### config.mk
export PLATFORM = ihp-sg13g2
export DESIGN_NAME = arbitro_memoria
export DESIGN_NICKNAME = d
export VERILOG_FILES = /design/src/rtl/arbitro_memoria.sv
export SDC_FILE = /design/constraint.sdc
export NUM_CORES = 1
export LEC_CHECK = 0
export BUFFER_PORTS_ARGS = -buffer_cell sg13g2_buf_2
export CORE_AREA = 20 20 89 92
export CTS_CLUSTER_SIZE = 6
export DETAILED_ROUTE_END_ITERATION = 12
export DIE_AREA = 0 0 109 112
export HOLD_SLACK_MARGIN = 0.06
export MAX_ROUTING_LAYER = Metal4
export PLACE_DENSITY_LB_ADDON = 0.08
export SETUP_SLACK_MARGIN = 0.4
export SLEW_MARGIN = 20
export SYNTH_ARGS = -nofsm -noshare
export SYNTH_HDL_FRONTEND = slang
export SYNTH_SLANG_ARGS = --single-unit
### constraint.sdc
create_clock -name Reloj -period 0.95 [get_ports Reloj]
set_input_delay 0.0475 -clock Reloj [delete_from_list [all_inputs] [get_ports Reloj]]
set_output_delay 0.0475 -clock Reloj [all_outputs]
set_load 0.005 [all_outputs]
### src/rtl/arbitro_memoria.sv
// arbitro_memoria: two-way (CPU/DMA) arbiter for the single memory port.
// Registered grants, round-robin on conflicts, optional DMA burst limit.
//
// Ports:
//   Reloj, Reiniciar            clock, synchronous active-low reset
//   ReqCPU/ReqDMA               bus requests (held for whole ownership)
//   DirX/DatoEscX/EscX          requester address, write data, write flag
//   GntCPU/GntDMA               registered grants (one-hot or idle)
//   ListoCPU/ListoDMA           transfer complete for the owner
//   DatoLeido                   read data pass-through
//   MemDir/MemDatoEsc/MemEsc    muxed memory address, data, write strobe
//   MemSel                      memory access active
//   MemListo/MemDatoLeido       memory completion and read data
//
// Build option: define ARBITRO_RAFAGA_EN to enable the burst limit
// (RAFAGA_MAX transfers per grant while the other side waits).
module arbitro_memoria #(
    parameter int unsigned ANCHO_DIR  = 16,
    parameter int unsigned ANCHO_DATO = 16,
    parameter int unsigned RAFAGA_MAX = 8
) (
    input  logic                  Reloj,
    input  logic                  Reiniciar,
    input  logic                  ReqCPU,
    input  logic                  ReqDMA,
    input  logic [ANCHO_DIR-1:0]  DirCPU,
    input  logic [ANCHO_DIR-1:0]  DirDMA,
    input  logic [ANCHO_DATO-1:0] DatoEscCPU,
    input  logic [ANCHO_DATO-1:0] DatoEscDMA,
    input  logic                  EscCPU,
    input  logic                  EscDMA,
    output logic                  GntCPU,
    output logic                  GntDMA,
    output logic                  ListoCPU,
    output logic                  ListoDMA,
    output logic [ANCHO_DATO-1:0] DatoLeido,
    output logic [ANCHO_DIR-1:0]  MemDir,
    output logic [ANCHO_DATO-1:0] MemDatoEsc,
    output logic                  MemEsc,
    output logic                  MemSel,
    input  logic                  MemListo,
    input  logic [ANCHO_DATO-1:0] MemDatoLeido
);

    if (RAFAGA_MAX < 1) begin : g_rafaga_invalida
        $error("arbitro_memoria: RAFAGA_MAX must be >= 1");
    end

    typedef enum logic [1:0] {
        LIBRE    = 2'd0,
        SERV_CPU = 2'd1,
        SERV_DMA = 2'd2
    } estado_t;

    // Ultimo encoding: which side owned the bus last.
    localparam logic ULT_CPU = 1'b0;
    localparam logic ULT_DMA = 1'b1;

    estado_t estado_q;
    logic    gnt_cpu_q;
    logic    gnt_dma_q;
    logic    ultimo_q;

    logic sel_cpu_d;
    logic sel_dma_d;
    logic liberar_d;
    logic gana_cpu_d;

`ifdef ARBITRO_RAFAGA_EN
    localparam int unsigned ANCHO_CUENTA = $clog2(RAFAGA_MAX) + 1;
    localparam logic [ANCHO_CUENTA-1:0] CUENTA_FIN =
        ANCHO_CUENTA'(RAFAGA_MAX - 1);

    logic [ANCHO_CUENTA-1:0] cuenta_q;
    logic                    listo_own_d;
    logic                    limite_d;
    logic                    otra_req_d;
`endif

    // An access is live only while the owner still requests.
    assign sel_cpu_d = gnt_cpu_q & ReqCPU;
    assign sel_dma_d = gnt_dma_q & ReqDMA;

    assign GntCPU    = gnt_cpu_q;
    assign GntDMA    = gnt_dma_q;
    assign MemSel    = sel_cpu_d | sel_dma_d;
    assign ListoCPU  = MemListo & sel_cpu_d;
    assign ListoDMA  = MemListo & sel_dma_d;
    assign DatoLeido = MemDatoLeido;

    always_comb begin
        MemDir     = '0;
        MemDatoEsc = '0;
        MemEsc     = 1'b0;
        unique case (1'b1)
            gnt_cpu_q: begin
                MemDir     = DirCPU;
                MemDatoEsc = DatoEscCPU;
                MemEsc     = EscCPU & ReqCPU;
            end
            gnt_dma_q: begin
                MemDir     = DirDMA;
                MemDatoEsc = DatoEscDMA;
                MemEsc     = EscDMA & ReqDMA;
            end
            default: ;
        endcase
    end

    // Conflict from LIBRE goes to the side that did not own last.
    assign gana_cpu_d = ReqCPU & (~ReqDMA | (ultimo_q == ULT_DMA));

`ifdef ARBITRO_RAFAGA_EN
    assign listo_own_d = ListoCPU | ListoDMA;
    assign limite_d    = listo_own_d & (cuenta_q == CUENTA_FIN);
    assign otra_req_d  = gnt_cpu_q ? ReqDMA : ReqCPU;
`endif

    always_comb begin
        liberar_d = (gnt_cpu_q & ~ReqCPU) | (gnt_dma_q & ~ReqDMA);
`ifdef ARBITRO_RAFAGA_EN
        if (limite_d && otra_req_d) begin
            liberar_d = 1'b1;
        end
`endif
    end

    always_ff @(posedge Reloj) begin
        if (!Reiniciar) begin
            estado_q  <= LIBRE;
            gnt_cpu_q <= 1'b0;
            gnt_dma_q <= 1'b0;
            ultimo_q  <= ULT_DMA;
`ifdef ARBITRO_RAFAGA_EN
            cuenta_q  <= '0;
`endif
        end else begin
            unique case (estado_q)
                LIBRE: begin
                    if (gana_cpu_d) begin
                        estado_q  <= SERV_CPU;
                        gnt_cpu_q <= 1'b1;
`ifdef ARBITRO_RAFAGA_EN
                        cuenta_q  <= '0;
`endif
                    end else if (ReqDMA) begin
                        estado_q  <= SERV_DMA;
                        gnt_dma_q <= 1'b1;
`ifdef ARBITRO_RAFAGA_EN
                        cuenta_q  <= '0;
`endif
                    end
                end
                SERV_CPU, SERV_DMA: begin
                    if (liberar_d) begin
                        estado_q  <= LIBRE;
                        gnt_cpu_q <= 1'b0;
                        gnt_dma_q <= 1'b0;
                        ultimo_q  <= (estado_q == SERV_DMA) ? ULT_DMA
                                                            : ULT_CPU;
                    end
`ifdef ARBITRO_RAFAGA_EN
                    // Limit hit with nobody waiting: restart the burst.
                    if (listo_own_d) begin
                        cuenta_q <= limite_d ? '0
                                             : cuenta_q + ANCHO_CUENTA'(1);
                    end
`endif
                end
                default: begin
                    estado_q  <= LIBRE;
                    gnt_cpu_q <= 1'b0;
                    gnt_dma_q <= 1'b0;
                end
            endcase
        end
    end

endmodule
After elaboration in Yosys (flattened, before gate mapping)
Cells that the tools add are included.

Register bits: 5. Input port bits: 87. Output and inout port bits: 54. Word-level logic and storage cells: 45.

Eq/ne operators: 7. Mux-type cells: 14. Bitwise operators: 14. Reduce and logical (&&, ||, !) cells: 6.

Operators by type and width (number): $pmux W16 S2 (2); $and A1 B1 Y1 (9); $ne A2 B2 Y1 const B (4); $mux W2 (3); $pmux W1 S2 (3); $reduce_and A2 Y1 (3); $mux W1 (5); $pmux W2 S2 (1); $ne A3 B3 Y1 const B (1); $or A1 B1 Y1 (3); $reduce_and A3 Y1 (1); $eq A2 B1 Y1 const B (1); $eq A2 B2 Y1 const B (1); $logic_not A2 Y1 (1); $not A1 Y1 (2); $reduce_or A2 Y1 (1).

Logic depth before layout (Yosys ltp)
Gate-level depths: netlist of run 1.

Depth in word-level cells: 5. Depth in mapped cells: 4. Mapped depth without buffers: 3.

Worst setup path after synthesis of run 1
OpenSTA, ideal clock, no wires.

Path kind: register to register. Start point: register gnt_cpu_q, in the netlist GntCPU. End point: register gnt_cpu_q, in the netlist GntCPU. Setup time: 0.122 ns. Arrival time: 0.569 ns. Required time: 0.828 ns. Path slack: 0.260 ns. Cell stages (with the launch flop): 5. Buffers on the path: 1. Clock period less this slack: 0.690 ns. Cells stage by stage: dfrbpq_1 buf_8 nor2b_2 nand4_1 nand4_1.

Cells in the longest elaborated chain, start to end: 4.

RTL lines: from (decl) (line 60) `logic gnt_cpu_q;`; from (signal assigned) (line 131) `gnt_cpu_q <= 1'b0;`; from (signal assigned) (line 142) `gnt_cpu_q <= 1'b1;`; from (signal assigned) (line 157) `gnt_cpu_q <= 1'b0;`; $and A1 B1 Y1 (line 120) `liberar_d = (gnt_cpu_q & ~ReqCPU) | (gnt_dma_q & ~ReqDMA);`; $or A1 B1 Y1 (line 120); $ne A2 B2 Y1 (no line); $reduce_and A2 Y1 (no line).

No other way between the ends. A chain may end at the register's enable or synchronous reset.

Worst setup path in the final report of run 1
Start point: register gnt_dma_q, in the netlist GntDMA. End point: output port MemDir[13].

Cells in the longest elaborated chain, start to end: 1.

RTL lines: from (decl) (line 61) `logic gnt_dma_q;`; from (signal assigned) (line 132) `gnt_dma_q <= 1'b0;`; from (signal assigned) (line 148) `gnt_dma_q <= 1'b1;`; from (signal assigned) (line 158) `gnt_dma_q <= 1'b0;`; $pmux W16 S2 (line 95) `unique case (1'b1)`; to (decl) (line 37) `output logic [ANCHO_DIR-1:0] MemDir,`.

No other way between the ends.

==> results of run 1 <==
==> where the power goes <==
group          internal, mW  switching [mW]  total (mW)
clock                0.0651          0.0557       0.121
combinational          1.13           0.830        1.96
sequential            0.399          0.0693       0.468
==> worst reg2reg max path, stage by stage (launching register included) <==
cell and delay (ns):
dfrbpq_2 0.22, buf_2 0.11, nand2b_2 0.11, a21o_1 0.14
and3_1 0.08
==> worst max-delay path by stage <==
stage / to / cells after the start
final: MemDir[13] / 5
after global routing: MemDatoEsc[0] / 5
after CTS: MemDatoEsc[15] / 5
after detailed placement: MemDatoEsc[0] / 5
after global placement: MemDatoEsc[2] / 5
after floorplan: GntDMA$_SDFFE_PN0P_ / 4
==> routing by layer <==
layer / wire [um] / vias up / GRT usage [%]
Metal2: 3730 / 545 / 19.67
Metal5: 0 / - / -
Metal3: 2915 / 33 / 11.30
Metal4: 134 / 0 / 0.2033
Metal1: - / 679 / -
==> final cells by class <==
class                      count  share of cell area, %
sequential                     5                  9.633
inverter                      34                  7.069
clock inverter                 1                 0.2079
multi-input combinational     74                  29.66
clock buffer                   3                  1.040
tie                            5                  1.386
timing repair buffer         129                  51.00
==> cells by family (layout without fill, tap and decap cells) <==
family | count (synthesis) | in the layout | share of synthesized area, %
buf+inv | 59 | 167 | 28.88
simple gates | 37 | 37 | 26.12
flops | 5 | 5 | 16.95
other cells | 1 | 5 | 0.5023
compound gates | 37 | 37 | 27.54
==> state kept, by name (all words and copies together), names as in the netlist <==
register,count
GntCPU,1
ultimo_q,1
GntDMA,1
estado_q,2
==> what timing repair did <==
action                     in CTS  in global routing
gates resized for setup        23                  2
setup endpoints to repair      43                 43
pin swaps                       1                  4
setup buffers                   5                  2
==> cells in the mapped netlist <==
cell type and count:
buf_8 2, nor2_1 2, dfrbpq_1 5, buf_4 1, nor2b_1 5, nand2_1 5
nand3b_1 3, inv_1 34, a21o_1 1, nor2b_2 2, tiehi 1, nand3_1 4
nand2b_1 3, a22oi_1 33, buf_2 6, and3_1 3, nand2b_2 2, nand4_1 8
a21oi_1 2, o21ai_1 1, buf_1 16
==> per-stage QoR <==
stage	hold WS, ns	power (mW)	instance area, um2	setup slack, ns	std cells
after floorplan	0.1485	1.302	1482	0.3305	143
after global placement	0.09502	1.984	2350	0.2253	240
after detailed placement	0.09502	2.019	2350	0.1850	240
after CTS	0.09502	2.551	2596	0.1675	249
after global routing	0.09504	2.751	2618	0.09423	251
final	0.09500	2.554	2618	0.1731	251
==> impl_metrics.toml, run 1 <==
[place]
dp_hpwl_mm = 6.086
numPortBuffers = 108
place.gp.congestion = 0.8131

[timing]
drv_slew = 0
tns_ns = 0
max_freq_mhz = 1287
clock_skew_ns = 0.003400
hold_violations = 0
rsz0062_at_grt = "yes"
fin_crit_sh_pct = 81.78
finalSetupViolCount = 0
period_needed_ns = 0.7769
max_slew.worst_pin.slew_ns = 0.1551
drv_fanout = 0
slew_headroom_pct = 93.81

[setup_path]
cp_top_family = "buffers and inverters"
reg2reg_slack_ns = 0.18
reg2reg_depth = 4
cp.required_ns = 0.90
cp_slowest_stage_delay_ns = 0.21
worst_setup_path_start_kind = "flip-flop"
crit_start = "GntDMA$_SDFFE_PN0P_"
crit_fanout = 8
crit_path_top_delay_cell = "dfrbpq_2"
cp-end-kind = "primary output"
critical_path_arrival_ns = 0.73
reg2reg_from = "GntCPU$_SDFFE_PN0P_"
path_cells = "buf_8, buf_16, a22oi_1, inv_1, buf_2"
r2r_end = "ultimo_q$_SDFFE_PN1P_"
crit_buf_inv = 4
crit_type = "flip-flop to primary output"

[detailed_routing]
wl_mm = 6.780
vias_per_cell = 5.008
routedWlPerCell_um = 27.01
vias = 1257
drt_iter0_markers = 58
drtAntennaViolNets = 0
drt_first_pass_iters = 4
drc_errors = 0

[final_layout]
drive_above_1_share_pct = 53.39
seq_area_um2 = 252.2
multiInputGateArea_um2 = 776.6
fillerInstances = 299
nNetsFinal = 339
layout_commonest_cell = "buf_2"
final_cell_mix = "buf_2 (115), inv_1 (35), a22oi_1 (33)"
fin_util_pct = 56.06
syn_to_final_growth_pct = 81.05
num_antenna_cells = 0

[logic_synthesis]
synth.top_cells.by_area = "a22oi_1 (25%), dfrbpq_1 (17%), inv_1 (13%)"
synth_cell_types = 21
synth_top_area_share_pct = 24.78
yosysTopAreaCell = "a22oi_1"
syn_inst = 139
syn_avg_cell_area_um2 = 10.40
ys_seq_elements = 5
yosysWarnings = 1
ys_seq_area_share_pct = 16.95
syn_area_um2 = 1446

[floorplanning]
num_io_pins = 141
die_w_um = 109
std_cell_rows = 18
initial_core_util_pct = 30.96
die_h_um = 112
tap_cells = 0
core_um2 = 4670
die_area_um2 = 12210

[power_and_ir_drop]
p_leak_nw = 145.4
powerDensity_nw_per_um2 = 975.4
ir_drop_mv = 9.249

[clocking]
path_clk_slew_ns = 0.04
clock_path_buffers = 2
numClockSinks = 5
cts_buffers = 3
cts_tree = "done"
clk_latency_ns = 0.15
cts_root_buf = "buf_2"
post_cts_hold_buffer_count = 0
htree_levels = 1

[flow_run]
drv_cap = 0

[outcome]
status = "finished clean"

[hold_path]
min_from = "MemDatoLeido[7]"
min_delay_path_depth = 0
hp-class = "input pin to primary output"
min_to = "DatoLeido[7]"

[grt]
track_usage_pct = 10.50
grt_first_pass_wirelength_mm = 9.698
antenna_found_initial = 0
grt_pass1_vias = 1260
grt_max_degree = 9
grt_overflow = 0
Note: power is estimated with default switching activity, not from simulation.
==> inputs of run 2 (changes only) <==
Settings changed: ABC_AREA from default to 1.
Clock period 0.95 ns to 0.8 ns, I/O delays scaled along.
==> run 2 against run 1 <==
The run now ends with negative setup slack unresolved. Setup slack got worse by 0.23 ns. Clock skew rose by 0.0033 ns. Final cell count rose by 12%. Clock power rose by 19%. Sequential share of layout area fell by 1.2 points. Via count rose by 0.16%. Power rose by 3.1%. Final area rose by 14%. Area after synthesis rose by 3.1%. First-iteration DRC count fell by 34%. Sequential power rose by 8.3%. Critical path type is now flip-flop to flip-flop. Critical endpoint is now estado_q[1]$_SDFFE_PN0P_.
==> impl_metrics.toml, run 2 <==
[outcome]
status = "finished, violations left"
violations = "negative setup slack"

[setup_path]
cp.required_ns = 0.82
crit_fanout = 5
reg2reg_from = "GntDMA$_SDFFE_PN0P_"
worst_setup_path_start_kind = "flip-flop"
cp-end-kind = "flip-flop"
critical_path_arrival_ns = 0.88
crit_start = "GntDMA$_SDFFE_PN0P_"
crit_type = "flip-flop to flip-flop"

[timing]
slew_headroom_pct = 94.23
drv_slew = 0
period_needed_ns = 0.8581
hold_violations = 0
rsz0062_at_grt = "yes"
clock_skew_ns = 0.006686
max_freq_mhz = 1165
fin_ws_ns = -0.05813
drv_fanout = 0
max_slew.worst_pin.slew_ns = 0.1446
finalSetupViolCount = 6
fin_crit_sh_pct = 107.3

[final_layout]
top_register = "estado_q"
final_cell_mix = "buf_2 (110), inv_1 (41), o21ai_1 (35)"
layout_commonest_cell = "buf_2"
fin_cells = 280
nNetsFinal = 368
num_antenna_cells = 0
drive_above_1_share_pct = 56.07
fillerInstances = 267
syn_to_final_growth_pct = 99.51
largest_register_ffs = 2

[detailed_routing]
vias_per_cell = 4.496
routedWlPerCell_um = 22.86
wl_mm = 6.402
drt_iter0_markers = 38
vias = 1259
drtAntennaViolNets = 0
drt_first_pass_iters = 4
drc_errors = 0

[grt]
track_usage_pct = 9.614
grt_first_pass_wirelength_mm = 8.834
grt_pass1_vias = 1220
antenna_found_initial = 0
grt_max_degree = 9
grt_overflow = 0

[logic_synthesis]
ys_seq_elements = 5
syn_area_um2 = 1491
synth_cell_types = 19
syn_avg_cell_area_um2 = 8.985
synth_common_cells = "inv_1 (40), nand2_1 (38), o21ai_1 (35)"
yosysWarnings = 1
yosysMostFrequentCell = "inv_1"
synth.top_cells.by_area = "o21ai_1 (21%), nand2_1 (18%), dfrbpq_1 (16%)"
synth_top_area_share_pct = 21.29
synthFlopType = "dfrbpq_1"
syn_inst = 166
ys_seq_area_share_pct = 16.42
yosysTopAreaCell = "o21ai_1"

[power_and_ir_drop]
ir_drop_mv = 7.080
p_leak_nw = 134.2
powerDensity_nw_per_um2 = 885.1

[flow_run]
drv_cap = 0

[place]
place.gp.congestion = 0.7887
numPortBuffers = 108
pre_cts_ws_ns = 0.004678
dp_hpwl_mm = 5.476
dp_cells = 265

[clocking]
path_clk_slew_ns = 0.04
clock_path_buffers = 2
cts_buffers = 3
numClockSinks = 5
cts_tree = "done"
htree_levels = 1
cts_root_buf = "buf_2"
clk_latency_ns = 0.15

[hold_path]
hp-class = "input pin to flip-flop"
min_from = "Reiniciar"

[floorplanning]
die_w_um = 109
core_um2 = 4670
num_io_pins = 141
die_h_um = 112
die_area_um2 = 12210
initial_core_util_pct = 31.93
tap_cells = 0
std_cell_rows = 18
-- run 2: cell types whose count changed after synthesis, moves of 3 or more --
cell,previous run,this run
a22oi_1,33,0
a21oi_1,2,5
nand4_1,8,0
nand2_1,5,38
inv_1,34,40
buf_1,16,22
nor2_2,0,3
and3_1,3,0
buf_2,6,0
o21ai_1,1,35
nor2b_1,5,0
-- run 2: final cells by class --
type                    count  area (um2)  share of cell area [%]
clock inverters             1       5.443                  0.1829
multi-input cells          95       898.1                   30.18
flip-flops and latches      5       250.4                   8.415
repair buffers            129        1511                   50.79
clock buffers               3       27.22                  0.9146
inverters                  42       246.8                   8.293
tie cells                   5       36.29                   1.220
-- run 2: kinds of logic (layout without fill, tap and decap cells) --
logic type | Yosys count | count (layout) | synth area share, %
XOR/XNOR | 1 | 1 | 0.9732
other | 1 | 5 | 0.4866
AND/OR/NAND/NOR | 53 | 53 | 28.22
buffers and inverters | 65 | 175 | 28.59
flip-flops | 5 | 5 | 16.42
AO/OA/AOI/OAI | 41 | 41 | 25.30
-- run 2: critical path: stages, from the launching register on --
cell      delay, ns
dfrbpq_2       0.22
buf_8          0.09
inv_8          0.02
nor2_2         0.02
nor2_2         0.07
nand2_2        0.08
o21ai_1        0.08
nand2_2        0.08
a21oi_2        0.07
-- run 2: where the power goes --
| part | switching [mW] | internal (mW) | total [mW] |
|---|---|---|---|
| clock | 0.0671 | 0.0773 | 0.144 |
| combinational | 0.834 | 1.15 | 1.98 |
| sequential | 0.0591 | 0.448 | 0.507 |
| total | 0.961 | 1.67 | 2.63 |
-- run 2: what timing repair did --
action,4_1_cts,5_1_grt
endpoints found under the hold margin,1,0
endpoints found under the setup margin,43,43
gates resized for setup,16,43
setup buffers,6,5
pin swaps,5,7
-- run 2: worst paths after layout --
check / end / slack, ns / cells after the start
min: estado_q[0]$_SDFFE_PN0P_ / 0.06 / 3
min reg2reg: estado_q[1]$_SDFFE_PN0P_ / 0.34 / 2
max: estado_q[1]$_SDFFE_PN0P_ / -0.06 / 8
max reg2reg: estado_q[1]$_SDFFE_PN0P_ / -0.06 / 8
-- run 2: metal layers --
layer | up-vias | GRT usage, % | share of wire [%] | routed length (um)
Metal3 | 25 | 12.14 | 50 | 3197
Metal2 | 522 | 15.45 | 48 | 3090
Metal1 | 712 | - | - | -
Metal5 | - | - | 0 | 0
Metal4 | 0 | 0.2439 | 1.8 | 113
-- run 2: metrics by stage --
step                util [%]  power, mW  hold slack [ns]  instance area, um2  setup TNS, ns
finish                 63.71      2.634          0.06225                2976        -0.1192
global placement       51.52      1.811          0.08002                2406              0
floorplan                  -      1.174           0.1246                1526              0
detailed placement     51.52      1.802          0.08002                2406              0
CTS                    55.98      2.173          0.05784                2615        -0.7687
global route           63.71      2.826          0.06239                2976         -2.007
==> inputs of run 3 (changes only) <==
Settings changed: ABC_AREA 1 to 0, CORE_AREA 20 20 89 92 to 25 25 94 97, CTS_BUF_LIST from default to sg13g2_buf_4 sg13g2_buf_8 sg13g2_buf_16, DIE_AREA 0 0 109 112 to 0 0 119 122.
==> run 3 against run 2 <==
The flow still finishes with violations (negative setup slack). Final area fell by 5.8%. Largest power group unchanged. Via count increased by 5.2%. Highest routed layer unchanged. Flip-flop and latch count unchanged. Largest cell class unchanged. Critical path type is now flip-flop to primary output.
==> impl_metrics.toml, run 3 (synthesized netlist as in run 1, its figures left out) <==
[final_layout]
seq_area_um2 = 254.0
multiInputGateArea_um2 = 776.6
largest_register_ffs = 2
fillerInstances = 270
nNetsFinal = 342
num_antenna_cells = 0
top_register = "estado_q"
syn_to_final_growth_pct = 93.85
drive_above_1_share_pct = 54.33
final_cell_mix = "buf_2 (109), inv_1 (35), a22oi_1 (33)"
layout_commonest_cell = "buf_2"

[clocking]
post_cts_hold_buffer_count = 0
cts_root_buf = "buf_4"
numClockSinks = 5
cts_tree = "done"
clock_path_buffers = 2
clk_latency_ns = 0.16
path_clk_slew_ns = 0.03
cts_buffers = 3
htree_levels = 1

[timing]
finalSetupViolCount = 2
tns_ns = -0.01916
max_slew.worst_pin.slew_ns = 0.1160
clock_skew_ns = 0.001689
drv_fanout = 0
rsz0062_at_grt = "yes"
slew_headroom_pct = 95.37
period_needed_ns = 0.8103
drv_slew = 0
hold_violations = 0
fin_ws_ns = -0.01027
fin_crit_sh_pct = 101.3
max_freq_mhz = 1234

[floorplanning]
die_h_um = 122
num_io_pins = 141
die_w_um = 119
tap_cells = 0
initial_core_util_pct = 31.18
core_um2 = 4638
die_area_um2 = 14520
std_cell_rows = 18

[detailed_routing]
drc_errors = 0
wl_mm = 7.502
vias = 1325
drt_first_pass_iters = 4
vias_per_cell = 5.217
routedWlPerCell_um = 29.54
drt_iter0_markers = 88
drtAntennaViolNets = 0

[setup_path]
cp_common_cell = "buf_8"
worst_setup_path_start_kind = "flip-flop"
cp_slowest_stage_delay_ns = 0.21
crit_type = "flip-flop to primary output"
reg2reg_depth = 4
critical_path_arrival_ns = 0.77
path_cells = "buf_8, buf_8, a22oi_1, inv_1, buf_2"
cp-end-kind = "primary output"
crit_fanout = 6
cp.required_ns = 0.76
crit_path_top_delay_cell = "dfrbpq_2"

[grt]
grt_overflow = 0
grt_max_degree = 9
grt_util_metal4_pct = 0.2011
use_metal3_pct = 9.658
grt_first_pass_wirelength_mm = 10.67
track_usage_pct = 9.784
gr-usage-metal2_pct = 19.54
grt_pass1_vias = 1350
grt_most_used_layer = "Metal2"
antenna_found_initial = 0

[place]
numPortBuffers = 108
dp_hpwl_mm = 6.532
place.gp.congestion = 0.7912

[outcome]
violations = "negative setup slack"
status = "finished, violations left"

[power_and_ir_drop]
power_mw = 3.542
powerDensity_nw_per_um2 = 1264
p_leak_nw = 141.4
ir_drop_mv = 7.662

[hold_path]
min_delay_path_depth = 0
hp-class = "input pin to primary output"

[flow_run]
drv_cap = 0
==> run 3: cell count changes in the layout (fill, tap and decap cells not counted), sizes merged, moves of 7 or more <==
cell   previous run  this run
nand2            40         5
o21ai            35         1
a22oi             0        33
inv              43        35
nand4             0         8
nor2b             0         7
==> run 3: cell type report <==
cell class / instances / area share [%]
flip-flops and latches: 5 / 9.061
clock buffers: 3 / 1.553
multi-input cells: 74 / 27.70
inverters: 34 / 6.602
clock inverters: 1 / 0.1942
tie cells: 5 / 1.294
repair buffers: 132 / 53.59
==> run 3: per-stage QoR <==
stage	util [%]	hold WS, ns	instances	instance area, um2	setup WS [ns]
global route	60.45	0.08004	254	2803	-0.07155
detailed placement	50.82	0.08002	240	2357	0.07517
global placement	50.82	0.08002	240	2357	0.1129
floorplan	-	0.1335	143	1484	0.1805
CTS	58.41	0.08002	253	2709	0.004293
finish	60.45	0.08000	254	2803	-0.01027
==> run 3: critical path, delay by kind of cell (launching register included) <==
kind,cells,cell delay (ns)
flip-flops,1,0.21
AO/OA/AOI/OAI,1,0.09
buffers and inverters,4,0.30
==> run 3: layer usage <==
metal | routed length [um] | part of all wire (%)
Metal2 | 4352 | 58
Metal3 | 2984 | 40
Metal4 | 165 | 2.2
Metal5 | 0 | 0
==> run 3: worst paths after layout <==
kind	from	to	slack, ns
max reg2reg	GntDMA$_SDFFE_PN0P_	GntCPU$_SDFFE_PN0P_	0.03
max	GntDMA$_SDFFE_PN0P_	MemDatoEsc[15]	-0.01
min	MemDatoLeido[8]	DatoLeido[8]	0.08
min reg2reg	estado_q[1]$_SDFFE_PN0P_	estado_q[0]$_SDFFE_PN0P_	0.36
==> run 3: repair_timing <==
action / 4_1_cts / 5_1_grt
endpoints found under the setup margin: 43 / 43
setup buffers: 9 / 1
gates resized for setup: 23 / 10
pin swaps: 10 / 8
==> run 3: power by group <==
part           total (mW)  internal [mW]  switching [mW]
Combinational        2.77           1.68            1.09
Sequential          0.556          0.479          0.0766
Clock               0.215          0.140          0.0751
Total                3.54           2.30            1.24
